<file path="config.mk">
export PLATFORM = ihp-sg13g2
export DESIGN_NAME = axil_reg_bank
export DESIGN_NICKNAME = d
export VERILOG_FILES = /design/src/rtl/axil_reg_pkg.sv /design/src/rtl/axil_reg_bank_wr_capture.sv /design/src/rtl/axil_reg_bank.sv
export SDC_FILE = /design/constraint.sdc
export NUM_CORES = 1
export LEC_CHECK = 0
export BUFFER_PORTS_ARGS = -buffer_cell sg13g2_buf_2
export CAP_MARGIN = 10
export CELL_PAD_IN_SITES_DETAIL_PLACEMENT = 1
export CELL_PAD_IN_SITES_GLOBAL_PLACEMENT = 2
export CORE_MARGIN = 22
export CORE_UTILIZATION = 34
export CTS_BUF_LIST = sg13g2_buf_8
export DETAILED_ROUTE_END_ITERATION = 10
export HOLD_SLACK_MARGIN = 0.02
export PLACE_DENSITY_LB_ADDON = 0.05
export SLEW_MARGIN = 30
export SYNTH_ARGS = -nofsm -noshare
export SYNTH_HDL_FRONTEND = slang
export SYNTH_SLANG_ARGS = --single-unit
</file>
<file path="constraint.sdc">
create_clock -name aclk -period 1.7 [get_ports aclk]
set_input_delay 0.34 -clock aclk [delete_from_list [all_inputs] [get_ports aclk]]
set_output_delay 0.34 -clock aclk [all_outputs]
set_load 0.005 [all_outputs]
</file>
<file path="src/rtl/axil_reg_pkg.sv">
// Shared types and helpers for the AXI4-Lite register bank.
// Response codes, word-index classification and byte-strobe merge.
package axil_reg_pkg;

    localparam logic [1:0] RESP_OKAY   = 2'b00;
    localparam logic [1:0] RESP_SLVERR = 2'b10;

    typedef enum logic [1:0] {
        KIND_RW,
        KIND_RO,
        KIND_BAD
    } idx_kind_t;

    // RW words come first, RO words follow, anything beyond is unmapped.
    function automatic idx_kind_t classify_idx(
        input int unsigned idx,
        input int unsigned num_rw,
        input int unsigned num_ro
    );
        if (idx < num_rw) begin
            return KIND_RW;
        end
        if (idx < num_rw + num_ro) begin
            return KIND_RO;
        end
        return KIND_BAD;
    endfunction

    function automatic logic [31:0] merge_strb(
        input logic [31:0] old,
        input logic [31:0] data,
        input logic [3:0]  strb
    );
        logic [31:0] res;
        res = old;
        for (int b = 0; b < 4; b++) begin
            if (strb[b]) begin
                res[8*b +: 8] = data[8*b +: 8];
            end
        end
        return res;
    endfunction

endpackage

</file>
<file path="src/rtl/axil_reg_bank_wr_capture.sv">
// AXI4-Lite write-side capture: AW/W holding registers and B response.
// Emits a single-cycle commit strobe toward the register array.
module axil_wr_capture
    import axil_reg_pkg::*;
#(
    parameter int ADDR_W = 16,
    parameter int NUM_RW = 8,
    parameter int NUM_RO = 8
) (
    input  logic              aclk,
    input  logic              aresetn,
    input  logic [ADDR_W-1:0] awaddr,
    input  logic              awvalid,
    output logic              awready,
    input  logic [31:0]       wdata,
    input  logic [3:0]        wstrb,
    input  logic              wvalid,
    output logic              wready,
    output logic [1:0]        bresp,
    output logic              bvalid,
    input  logic              bready,
    output logic              commit_rw,
    output logic [ADDR_W-3:0] commit_idx,
    output logic [31:0]       commit_data,
    output logic [3:0]        commit_strb
);

    logic              live;
    logic              aw_held;
    logic              w_held;
    logic [ADDR_W-3:0] aw_idx;
    logic [31:0]       w_data;
    logic [3:0]        w_strb;
    logic              commit;
    idx_kind_t         aw_kind;
    logic              unused_lsb;

    assign unused_lsb = ^awaddr[1:0];

    // Readies come from flops only; held off until the first edge out of reset.
    assign awready = live && !aw_held;
    assign wready  = live && !w_held;

    // A pending B response blocks the next commit so no response is lost.
    assign commit  = aw_held && w_held && !bvalid;
    assign aw_kind = classify_idx(32'(aw_idx), NUM_RW, NUM_RO);

    assign commit_rw   = commit && (aw_kind == KIND_RW);
    assign commit_idx  = aw_idx;
    assign commit_data = w_data;
    assign commit_strb = w_strb;

    // Track that reset has been released at least one edge ago.
    always_ff @(posedge aclk) begin
        if (!aresetn) begin
            live <= 1'b0;
        end else begin
            live <= 1'b1;
        end
    end

    // Latch the write address; release it on commit.
    always_ff @(posedge aclk) begin
        if (!aresetn) begin
            aw_held <= 1'b0;
            aw_idx  <= '0;
        end else if (commit) begin
            aw_held <= 1'b0;
        end else if (awvalid && awready) begin
            aw_held <= 1'b1;
            aw_idx  <= awaddr[ADDR_W-1:2];
        end
    end

    // Latch write data and strobes; release them on commit.
    always_ff @(posedge aclk) begin
        if (!aresetn) begin
            w_held <= 1'b0;
            w_data <= '0;
            w_strb <= '0;
        end else if (commit) begin
            w_held <= 1'b0;
        end else if (wvalid && wready) begin
            w_held <= 1'b1;
            w_data <= wdata;
            w_strb <= wstrb;
        end
    end

    // Raise B on commit, drop it once the master accepts it.
    always_ff @(posedge aclk) begin
        if (!aresetn) begin
            bvalid <= 1'b0;
            bresp  <= RESP_OKAY;
        end else if (commit) begin
            bvalid <= 1'b1;
            bresp  <= (aw_kind == KIND_RW) ? RESP_OKAY : RESP_SLVERR;
        end else if (bvalid && bready) begin
            bvalid <= 1'b0;
        end
    end

endmodule

</file>
<file path="src/rtl/axil_reg_bank.sv">
// AXI4-Lite register bank: RW control words, RO status words.
// Write pulses let EMIF writes trigger fabric actions.
module axil_reg_bank
    import axil_reg_pkg::*;
#(
    parameter int          ADDR_W     = 16,
    parameter int          NUM_RW     = 8,
    parameter int          NUM_RO     = 8,
    parameter logic [31:0] RW_RST_VAL = 32'h0
) (
    input  logic                aclk,
    input  logic                aresetn,
    input  logic [ADDR_W-1:0]   s_axil_awaddr,
    input  logic [2:0]          s_axil_awprot,
    input  logic                s_axil_awvalid,
    output logic                s_axil_awready,
    input  logic [31:0]         s_axil_wdata,
    input  logic [3:0]          s_axil_wstrb,
    input  logic                s_axil_wvalid,
    output logic                s_axil_wready,
    output logic [1:0]          s_axil_bresp,
    output logic                s_axil_bvalid,
    input  logic                s_axil_bready,
    input  logic [ADDR_W-1:0]   s_axil_araddr,
    input  logic [2:0]          s_axil_arprot,
    input  logic                s_axil_arvalid,
    output logic                s_axil_arready,
    output logic [31:0]         s_axil_rdata,
    output logic [1:0]          s_axil_rresp,
    output logic                s_axil_rvalid,
    input  logic                s_axil_rready,
    output logic [32*NUM_RW-1:0] ctrl_regs,
    output logic [NUM_RW-1:0]   ctrl_wr_pulse,
    input  logic [32*NUM_RO-1:0] status_in
);

    localparam int IDX_W = ADDR_W - 2;

    logic [NUM_RW-1:0][31:0] ctrl_q;
    logic [NUM_RW-1:0]       wr_pulse;
    logic                    cm_rw;
    logic [IDX_W-1:0]        cm_idx;
    logic [31:0]             cm_data;
    logic [3:0]              cm_strb;
    logic                    rd_live;
    logic [IDX_W-1:0]        ar_idx;
    idx_kind_t               rd_kind;
    logic [31:0]             rd_word;
    logic [1:0]              rd_resp;
    logic                    unused_in;

    assign unused_in = ^{s_axil_awprot, s_axil_arprot, s_axil_araddr[1:0]};

    axil_wr_capture #(
        .ADDR_W (ADDR_W),
        .NUM_RW (NUM_RW),
        .NUM_RO (NUM_RO)
    ) u_wr (
        .aclk        (aclk),
        .aresetn     (aresetn),
        .awaddr      (s_axil_awaddr),
        .awvalid     (s_axil_awvalid),
        .awready     (s_axil_awready),
        .wdata       (s_axil_wdata),
        .wstrb       (s_axil_wstrb),
        .wvalid      (s_axil_wvalid),
        .wready      (s_axil_wready),
        .bresp       (s_axil_bresp),
        .bvalid      (s_axil_bvalid),
        .bready      (s_axil_bready),
        .commit_rw   (cm_rw),
        .commit_idx  (cm_idx),
        .commit_data (cm_data),
        .commit_strb (cm_strb)
    );

    assign ctrl_regs     = ctrl_q;
    assign ctrl_wr_pulse = wr_pulse;

    // Apply committed writes byte-wise and pulse the written word for one cycle.
    always_ff @(posedge aclk) begin
        if (!aresetn) begin
            for (int i = 0; i < NUM_RW; i++) begin
                ctrl_q[i] <= RW_RST_VAL;
            end
            wr_pulse <= '0;
        end else begin
            wr_pulse <= '0;
            for (int i = 0; i < NUM_RW; i++) begin
                if (cm_rw && cm_idx == IDX_W'(i)) begin
                    ctrl_q[i]   <= merge_strb(ctrl_q[i], cm_data, cm_strb);
                    wr_pulse[i] <= 1'b1;
                end
            end
        end
    end

    assign ar_idx  = s_axil_araddr[ADDR_W-1:2];
    assign rd_kind = classify_idx(32'(ar_idx), NUM_RW, NUM_RO);

    // Select the word addressed by AR; unmapped words read as zero with SLVERR.
    always_comb begin
        rd_word = '0;
        rd_resp = RESP_SLVERR;
        unique case (rd_kind)
            KIND_RW: begin
                rd_resp = RESP_OKAY;
                for (int i = 0; i < NUM_RW; i++) begin
                    if (ar_idx == IDX_W'(i)) begin
                        rd_word = ctrl_q[i];
                    end
                end
            end
            KIND_RO: begin
                rd_resp = RESP_OKAY;
                for (int j = 0; j < NUM_RO; j++) begin
                    if (ar_idx == IDX_W'(NUM_RW + j)) begin
                        rd_word = status_in[32*j +: 32];
                    end
                end
            end
            default: begin
                rd_word = '0;
                rd_resp = RESP_SLVERR;
            end
        endcase
    end

    // One outstanding read; arready is the inverse of the held response.
    assign s_axil_arready = rd_live && !s_axil_rvalid;

    // Capture the read word at the AR handshake and hold it until R is taken.
    always_ff @(posedge aclk) begin
        if (!aresetn) begin
            rd_live       <= 1'b0;
            s_axil_rvalid <= 1'b0;
            s_axil_rdata  <= '0;
            s_axil_rresp  <= RESP_OKAY;
        end else begin
            rd_live <= 1'b1;
            if (s_axil_arvalid && s_axil_arready) begin
                s_axil_rvalid <= 1'b1;
                s_axil_rdata  <= rd_word;
                s_axil_rresp  <= rd_resp;
            end else if (s_axil_rvalid && s_axil_rready) begin
                s_axil_rvalid <= 1'b0;
            end
        end
    end

endmodule

</file>
[Word-level counts from Yosys, hierarchy flattened]
Index checks and enable logic that the tools add are counted.
Storage, ports and cells
  register bits: 355
  bits of input ports: 337
  output and inout port bits: 305
  logic and storage cells: 184
Operators by class
  $lt $le $gt $ge: 4
  equality and inequality tests: 23
  mux-type cells: 46
  bitwise logic cells: 2
  reduce and logical (&&, ||, !) cells: 65
Operators with widths (number)
  $mux 32: 16
  $eq 14x3->1 const B: 8
  $eq 14x4->1 const B: 8
  $reduce_and 2->1: 34
  $pmux 32 s2: 1
  $eq 14x2->1 const B: 4
  $eq 14x1->1 const B: 2
  $logic_not 14->1: 2
  $lt 14x4->1 const B: 2
  $lt 14x5->1 const B: 2
  $mux 2: 10
  $logic_and 1x1->1: 19
  $mux 1: 19
  $logic_not 1->1: 4
  $logic_not 2->1: 2
  $reduce_bool 2->1: 2
  $reduce_or 2->1: 2
  $eq 2x1->1 const B: 1
  $not 1->1: 2

[Longest topological paths before layout]
Gate-level depths: netlist (run 1).
  word-level depth: 10
  mapped depth: 11
  depth with buffers taken out: 6

[By module]
From an unflattened synthesis (run 1), not the netlist that was laid out.
Second synthesis, totals
  cells, all modules: 2294
  area total of the unflattened synthesis: 37361.7 um^2
Modules (own cells, without submodules)
  axil_reg_bank: times used 1, cells each 2105, area each 32832.9 um^2, sequential area each 14647.7 um^2
  axil_wr_capture: times used 1, cells each 189, area each 4528.7 um^2, sequential area each 2694.4 um^2

[Least setup slack after synthesis (run 1)]
OpenSTA, ideal clock, no wires.
  path kind: register to register
  from: reg u_wr.aw_idx[3] (netlist: u_wr.commit_idx[3])
  to: reg ctrl_q (netlist bit ctrl_regs[94])
  library setup time: 0.127 ns
  arrival: 1.409 ns
  required time: 1.573 ns
  setup slack: 0.164 ns
  stages on the path, launching flop included: 12
  buffers on the path: 5
  clock period less this slack: 1.536 ns
  cells stage by stage: dfrbpq_1 -> buf_16 -> or4_1 -> or4_1 -> buf_8 -> or3_2 -> buf_4 -> nor3_2 -> buf_8 -> buf_8 -> nand3_1 -> o21ai_1
On the way
  cells in the longest elaborated chain, start to end: 9
  elaborated cells on any way between the ends: 13
  those cells by class: order compare: 2; eq/ne: 1; mux: 6; reduce/logical: 4
Ends and longest elaborated chain
  start, declared: RTL line axil_reg_bank_wr_capture.sv:31  | logic [ADDR_W-3:0] aw_idx;
  start signal, assigned: RTL line axil_reg_bank_wr_capture.sv:71  | aw_idx <= awaddr[ADDR_W-1:2];
  $lt 14x5->1: RTL line axil_reg_pkg.sv:23  | if (idx < num_rw + num_ro) begin
  $mux 1 (2 in a row): RTL line axil_reg_pkg.sv:23
  $mux 2: RTL line axil_reg_pkg.sv:26  | return KIND_BAD;
  $mux 2: RTL line axil_reg_pkg.sv:23
  $logic_not 2->1: RTL line axil_reg_bank_wr_capture.sv:48  | assign commit_rw = commit && (aw_kind == KIND_RW);
  $logic_and 1x1->1: RTL line axil_reg_bank_wr_capture.sv:48
  $logic_and 1x1->1 (*): RTL line axil_reg_bank.sv:90  | if (cm_rw && cm_idx == IDX_W'(i)) begin
  $reduce_and 2->1 (no source line) (*)
  end signal, assigned by index: RTL line axil_reg_bank.sv:91  | ctrl_q[i] <= merge_strb(ctrl_q[i], cm_data, cm_strb);
  end, declared: RTL line axil_reg_bank.sv:39  | logic [NUM_RW-1:0][31:0] ctrl_q;
Every way passes the cells marked *; elsewhere a longest branch is shown, timed or not. The select of a mux whose other input is x is not followed.
A chain may end at the register's enable or synchronous reset.

[Worst setup path in the final report (run 1)]
  from: in s_axil_araddr[13]
  to: reg s_axil_rdata[11]
On the way
  cells in the longest elaborated chain, start to end: 10
  elaborated cells on any way between the ends: 43
  those cells by class: order compare: 2; eq/ne: 16; mux: 23; reduce/logical: 2
Ends and longest elaborated chain
  start, declared: RTL line axil_reg_bank.sv:24  | input logic [ADDR_W-1:0] s_axil_araddr,
  parallel branches: the longest is 9 deep, another holds $lt 14x5->1
  $pmux 32 s2 (*): RTL line axil_reg_bank.sv:105  | unique case (rd_kind)
  end signal, assigned: RTL line axil_reg_bank.sv:143  | s_axil_rdata <= rd_word;
  end, declared: RTL line axil_reg_bank.sv:28  | output logic [31:0] s_axil_rdata,
Mark *: on every way between the ends. The select of a mux whose other input is x is not followed.

==> results of run 1 <==
==> power breakdown <==
part	internal, mW	total, mW	switching, mW
Clock	2.52	4.86	2.34
Sequential	11.4	11.4	0.0511
Combinational	0.548	1.49	0.946
Total	14.4	17.8	3.33
==> cells in the mapped netlist (3+ instances only) <==
library cell    n  area, um^2
nand3_1       385        3490
nand2_1       375        2720
dfrbpq_1      353       17300
a21oi_1       255        2310
o21ai_1       219        1990
buf_1         162        1180
a22oi_1       125        1360
buf_2          77         699
nor2_1         61         443
mux2_1         52         943
and2_1         47         426
buf_4          38         552
buf_8          38         896
nor3_1         36         327
a221oi_1       31         450
nand4_1        27         294
nand2b_1       25         227
inv_1          22         120
and3_1         21         267
and4_1         19         276
nor4_1         19         207
nor2b_1        14         127
nor3_2         13         212
a21o_1         12         152
or2_1           8        72.6
nor4_2          7         152
or4_1           7         102
nand3b_1        6        76.2
buf_16          5         227
and3_2          4        50.8
nor2_2          3        32.7
or3_1           3        38.1
==> state kept, by name, indices dropped and copies added, names as in the netlist <==
name              flops
u_wr.aw_held          1
ctrl_wr_pulse         8
s_axil_rvalid         1
s_axil_rdata         32
s_axil_rresp          1
u_wr.bvalid           1
ctrl_regs           256
u_wr.commit_strb      4
u_wr.bresp            1
u_wr.w_held           1
u_wr.commit_data     32
rd_live               1
u_wr.commit_idx      14
==> path summary, 6_finish.rpt <==
kind	from	cells after the start	end	slack (ns)
max	s_axil_araddr[13]	10	s_axil_rdata[11]	0.06
min reg2reg	u_wr.commit_data[24]	2	u_wr.commit_data[24]	0.30
min	s_axil_wstrb[1]	3	u_wr.commit_strb[1]	0.18
max reg2reg	u_wr.commit_idx[13]	9	ctrl_regs[73]	0.06
==> layout make-up <==
class | count | share of cell area, %
tie | 355 | 5.16
inverter | 22 | 0.240
clock buffer | 58 | 2.74
clock inverter | 1 | 0.0218
multi-input combinational | 1775 | 33.7
sequential | 353 | 34.7
timing repair buffer | 1228 | 23.5
==> timing repair <==
item / CTS / global route
pin swaps: 2 / 8
endpoints found under the hold margin: 0 / 0
endpoints found under the setup margin: 37 / 163
hold buffers: 0 / 0
setup buffers: 3 / 17
resized for setup: 4 / 30
==> worst min-delay path: stages <==
cell	delay [ns]
buf_2	0.06
nand3_1	0.04
a21oi_1	0.05
==> logic make-up (layout without fill, tap and decap cells) <==
kind of cell           count (synthesis)  count (layout)
other                                  2             355
multiplexers                          52              52
flip-flops                           353             353
AO/OA/AOI/OAI                        642             642
AND/OR/NAND/NOR                     1081            1081
buffers and inverters                342            1309
==> stage by stage <==
| step | hold slack (ns) | setup slack (ns) | setup TNS, ns |
|---|---|---|---|
| 2_1_floorplan | 0.276 | 0.164 | 0 |
| 3_3_place_gp | 0.280 | -0.368 | -5.68 |
| 3_5_place_dp | 0.290 | -0.343 | -6.04 |
| 4_1_cts | 0.134 | 0.00215 | 0 |
| 5_1_grt | 0.132 | -0.0337 | -0.181 |
| 6_report | 0.180 | 0.0573 | 0 |
==> metal layers <==
metal / vias up / share of wire (%)
Metal2: 11600 / 44
Metal3: 1079 / 49
Metal4: 113 / 5.4
Metal5: - / 1.3
Metal1: 11300 / -
==> impl_metrics.ini, run 1 <==
[die]
initial_core_util_pct = 34.5
core_area_um2 = 109000
rows = 87
ios = 642
dieHeight_um = 377
design.die.area_um2 = 142000
taps = 0
die_w_um = 377

[timing]
timing.fmax_mhz = 609
period_minus_slack_ns = 1.64
tightest_slew_ns = 0.456
finalHoldViolations = 0
finalCritPeriodShare_pct = 96.6
maxSlewViolCount = 0
clock_skew_ns = 0.0219
rsz0062_at_grt = yes
relSlewSlack_pct = 81.8
drv_fanout = 0
finalSetupViolCount = 0

[yosys]
muxShareOfSynthArea_pct = 2.50
yosysWarnings = 1
ys_seq_area_share_pct = 45.8
synth_seq_cells = 353
avgSynthCellArea_um2 = 15.3
synth_cells = 2472
synth_xor_area_share_pct = 0
ys.flop_type = dfrbpq_1
synthesis.area_um2 = 37700
synth_cell_type_count = 35
yosys.area_share.simple_pct = 25.3
synth-compound-area-share_pct = 16.6
synth_comb_area_leader = simple AND/OR/NAND/NOR gates

[drt]
dr.pass1.iters = 5
post_drt_wl_per_cell_um = 47.6
via_per_inst = 6.37
vias = 24200
dr_wl_metal4_um = 9730
final_antenna_net_count = 0
wirelength_metal2_um = 79300
route.metal3.wl_um = 89000
routed_wl_um = 180000
route.detailed.drc = 0
drtIter0Drc = 2017

[outcome]
status = finished clean

[finish]
fin_cells = 3792
fin_nets = 4126
multi_input_area_um2 = 16800
area_growth_pct = 32.2
seq_area_um2 = 17300
antenna_cells = 0
drive_gt1_share_pct = 25.2
fillers = 7963
final_core_util_pct = 45.6
layout_commonest_cell = buf_2
final_area_um2 = 49900
layout_common_cells = buf_2, nand3_1, buf_1

[cts]
cts_tree = done
cts_made_buffers = 54
insertion_delay_ns = 0.34
ctsLongestPathBuffers = 3
root_buffer = buf_8
htree_num_levels = 3
clk_pin_slew_ns = 0.04
cts.sinks = 353

[hold_path]
holdCritPathClass = in2reg

[power_and_ir_drop]
powerDensity_nw_per_um2 = 356
ir_drop_mv = 13.8
total_power_mw = 17.8
p_leak_nw = 3610

[flow_run]
drv_cap = 0

[setup_path]
crit_top_cell = buf_2
crit_fanout = 8
crit_slowest_cell = nor4_1
critPathRequiredTime_ns = 1.92
critPathBufInv = 4
cp-end-kind = register
cp_cell_sequence = buf_2 > buf_1 > nor4_1 > buf_2 > nand3_1 > nor2_2 > buf_4 > a22oi_1 > and4_1 > a21oi_1
path_delay_family = simple AND/OR/NAND/NOR gates
cpPeakStageDelay_ns = 0.29
arrival_ns = 1.86
critPathLaunchType = input port
crit_type = in2reg

[placed_design]
placed_area_um2 = 48200
place_congestion = 0.661
dpl.hpwl_um = 156000
dp_cells = 3713
port_buffers = 629

[global_route]
grt_pass1_wl_um = 240000
first_global_vias = 24800
grt_usage_pct = 16.0
use_metal2_pct = 34.5
metal3_usage_pct = 28.4
grt-ovfl-total = 0
use_metal4_pct = 0.860
grt_most_used_layer = Metal2
antenna_found_initial = 0
grt_max_degree = 9
Power figures use the tool's default switching activity.
==> inputs of run 2 (changes only) <==
--- a/config.mk
+++ b/config.mk
@@ -5,6 +5,7 @@
 export SDC_FILE = /design/constraint.sdc
 export NUM_CORES = 1
 export LEC_CHECK = 0
+export ABC_AREA = 1
 export BUFFER_PORTS_ARGS = -buffer_cell sg13g2_buf_2
 export CAP_MARGIN = 10
 export CELL_PAD_IN_SITES_DETAIL_PLACEMENT = 1
==> impl_metrics.ini, run 2 <==
[yosys]
synthesis.area_um2 = 40200
yosys.area.top_type = dfrbpq_1
synth_cell_type_count = 26
yosysMostFrequentCell = nand4_1
synth_cells = 2874
ys.flop_type = dfrbpq_1
yosysWarnings = 1
ys_seq_area_share_pct = 43.0
synth_seq_cells = 353
avgSynthCellArea_um2 = 14.0
synth.top_cells.by_count = nand4_1, nand2_1, nor2_1
netlist.area_leader.share_pct = 43.0
ys_top_cells_by_area = dfrbpq_1, nand4_1, nand2_1, nor2_1, nand3_1

[drt]
drtIter0Drc = 1614
via_per_inst = 6.04
dr_wl_metal4_um = 5730
wirelength_metal2_um = 76200
final_antenna_net_count = 0
routed_wl_um = 177000
dr.pass1.iters = 5
vias = 25000
post_drt_wl_per_cell_um = 42.9
route.detailed.drc = 0
route.metal3.wl_um = 95200

[finish]
layout_common_cells = buf_2, nand4_1, nand2_1
fin_nets = 4461
largest_reg_flops = 256
area_growth_pct = 29.9
final_area_um2 = 52200
fin_cells = 4133
seq_area_um2 = 17300
final_core_util_pct = 44.7
multi_input_area_um2 = 18500
fillers = 8660
layout_commonest_cell = buf_2
drive_gt1_share_pct = 26.3
antenna_cells = 0

[power_and_ir_drop]
pwr-share-seq_pct = 64.6
comb_power_share_pct = 8.2
powerDensity_nw_per_um2 = 343
p_leak_nw = 3910
switching_power_mw = 3.47
p_sw_share_pct = 19.4
p_int_mw = 14.4
ir_drop_mv = 12.3
clkPwrFrac_pct = 27.3
total_power_mw = 17.9

[setup_path]
critPathLaunchType = input port
critPathRequiredTime_ns = 1.91
crit_fanout = 8
crit_type = in2reg
cp-end-kind = register
arrival_ns = 1.90

[placed_design]
dpl.hpwl_um = 153000
placed_area_um2 = 50400
port_buffers = 629
dp_cells = 4047
place_congestion = 0.614

[timing]
rsz0062_at_grt = yes
finalHoldViolations = 0
maxSlewViolCount = 0
relSlewSlack_pct = 85.9
timing.fmax_mhz = 595
clock_skew_ns = 0.0213
finalSetupViolCount = 0
finalCritPeriodShare_pct = 98.9
tightest_slew_ns = 0.354
drv_fanout = 0
period_minus_slack_ns = 1.68

[cts]
cts_made_buffers = 55
cts.sinks = 353
insertion_delay_ns = 0.35
ctsLongestPathBuffers = 3
htree_num_levels = 3
root_buffer = buf_8
hold_buffers = 0
clk_pin_slew_ns = 0.03
cts_tree = done

[global_route]
use_metal4_pct = 0.417
grt-ovfl-total = 0
grt_most_used_layer = Metal2
first_global_vias = 25900
antenna_found_initial = 0
grt_usage_pct = 14.8
use_metal2_pct = 30.2
metal3_usage_pct = 28.8
grt_pass1_wl_um = 239000
grt_max_degree = 9

[die]
die_w_um = 388
taps = 0
ios = 642
initial_core_util_pct = 34.4
core_area_um2 = 117000
design.die.area_um2 = 150000
rows = 90
dieHeight_um = 388

[hold_path]
holdCritPathClass = in2reg

[outcome]
status = finished clean

[flow_run]
drv_cap = 0
[run 2: cell types whose count changed in the layout (fill, tap and decap cells not counted), moves of 116 or more]
cell	change
nor2_1	+338
o21ai_1	-137
nand4_1	+421
nor3_1	+116
nand3_1	-229
a22oi_1	-125
[run 2: worst max-delay path: stages]
cell and delay (ns):
buf_2 0.05, nor2_1 0.03, nand3_1 0.05, buf_4 0.10
nor3_2 0.04, buf_8 0.10, buf_8 0.09, buf_2 0.15
buf_2 0.14, nand4_1 0.05, nand2_1 0.06, nor2_1 0.19
nand3_1 0.31, nor2b_1 0.13, nor2b_1 0.05
[run 2: power by group through the flow]
stage | clock network (mW) | registers, mW | logic [mW]
after floorplan | 0 | 11.5 | 0.701
after CTS | 4.88 | 11.5 | 1.42
after detailed placement | 0 | 11.7 | 1.41
after global placement | 0 | 11.7 | 1.39
final | 4.88 | 11.5 | 1.46
after global routing | 5.20 | 11.6 | 1.58
[run 2: area by class of cell]
type | instances | area share, %
flip-flops and latches | 353 | 33.1
clock buffers | 57 | 2.57
multi-input cells | 2051 | 35.4
tie cells | 355 | 4.93
inverters | 128 | 1.61
clock inverters | 9 | 0.122
repair buffers | 1180 | 22.2
[run 2: path summary, 6_finish.rpt]
check,slack (ns),start,end,cells past startpoint
setup / recovery,0.02,s_axil_araddr[8],s_axil_rdata[8],15
hold / removal,0.21,s_axil_bready,u_wr.bvalid,3
setup reg to reg,0.10,u_wr.commit_idx[4],ctrl_regs[71],10
hold reg to reg,0.28,u_wr.commit_idx[7],u_wr.commit_idx[7],2
[run 2: per-stage QoR]
step	hold slack [ns]	setup slack (ns)	setup TNS [ns]
finish	0.214	0.0189	0
global route	0.159	-0.0409	-0.342
CTS	0.165	0.0189	0
detailed placement	0.280	-0.411	-9.16
global placement	0.272	-0.143	-2.55
floorplan	0.264	0.319	0
[run 2: cell families (layout without fill, tap and decap cells)]
logic type             Yosys count  after routing  share of synthesized area (%)
AND/OR/NAND/NOR               1819           1819                           40.7
AO/OA/AOI/OAI                  232            232                           5.23
flip-flops                     353            353                           43.0
other                            2            355                         0.0361
buffers and inverters          468           1374                           11.0
[run 2: repair_timing]
item	4_1_cts	5_1_grt
setup buffers	2	18
setup endpoints to repair	24	176
resized for setup	1	34
pin swaps	2	17
[run 2: routing by layer]
layer   vias up  share of wire [%]
Metal2    11900                 43
Metal4       30                3.2
Metal1    12300                  -
Metal3      731                 54
Metal5        -               0.15
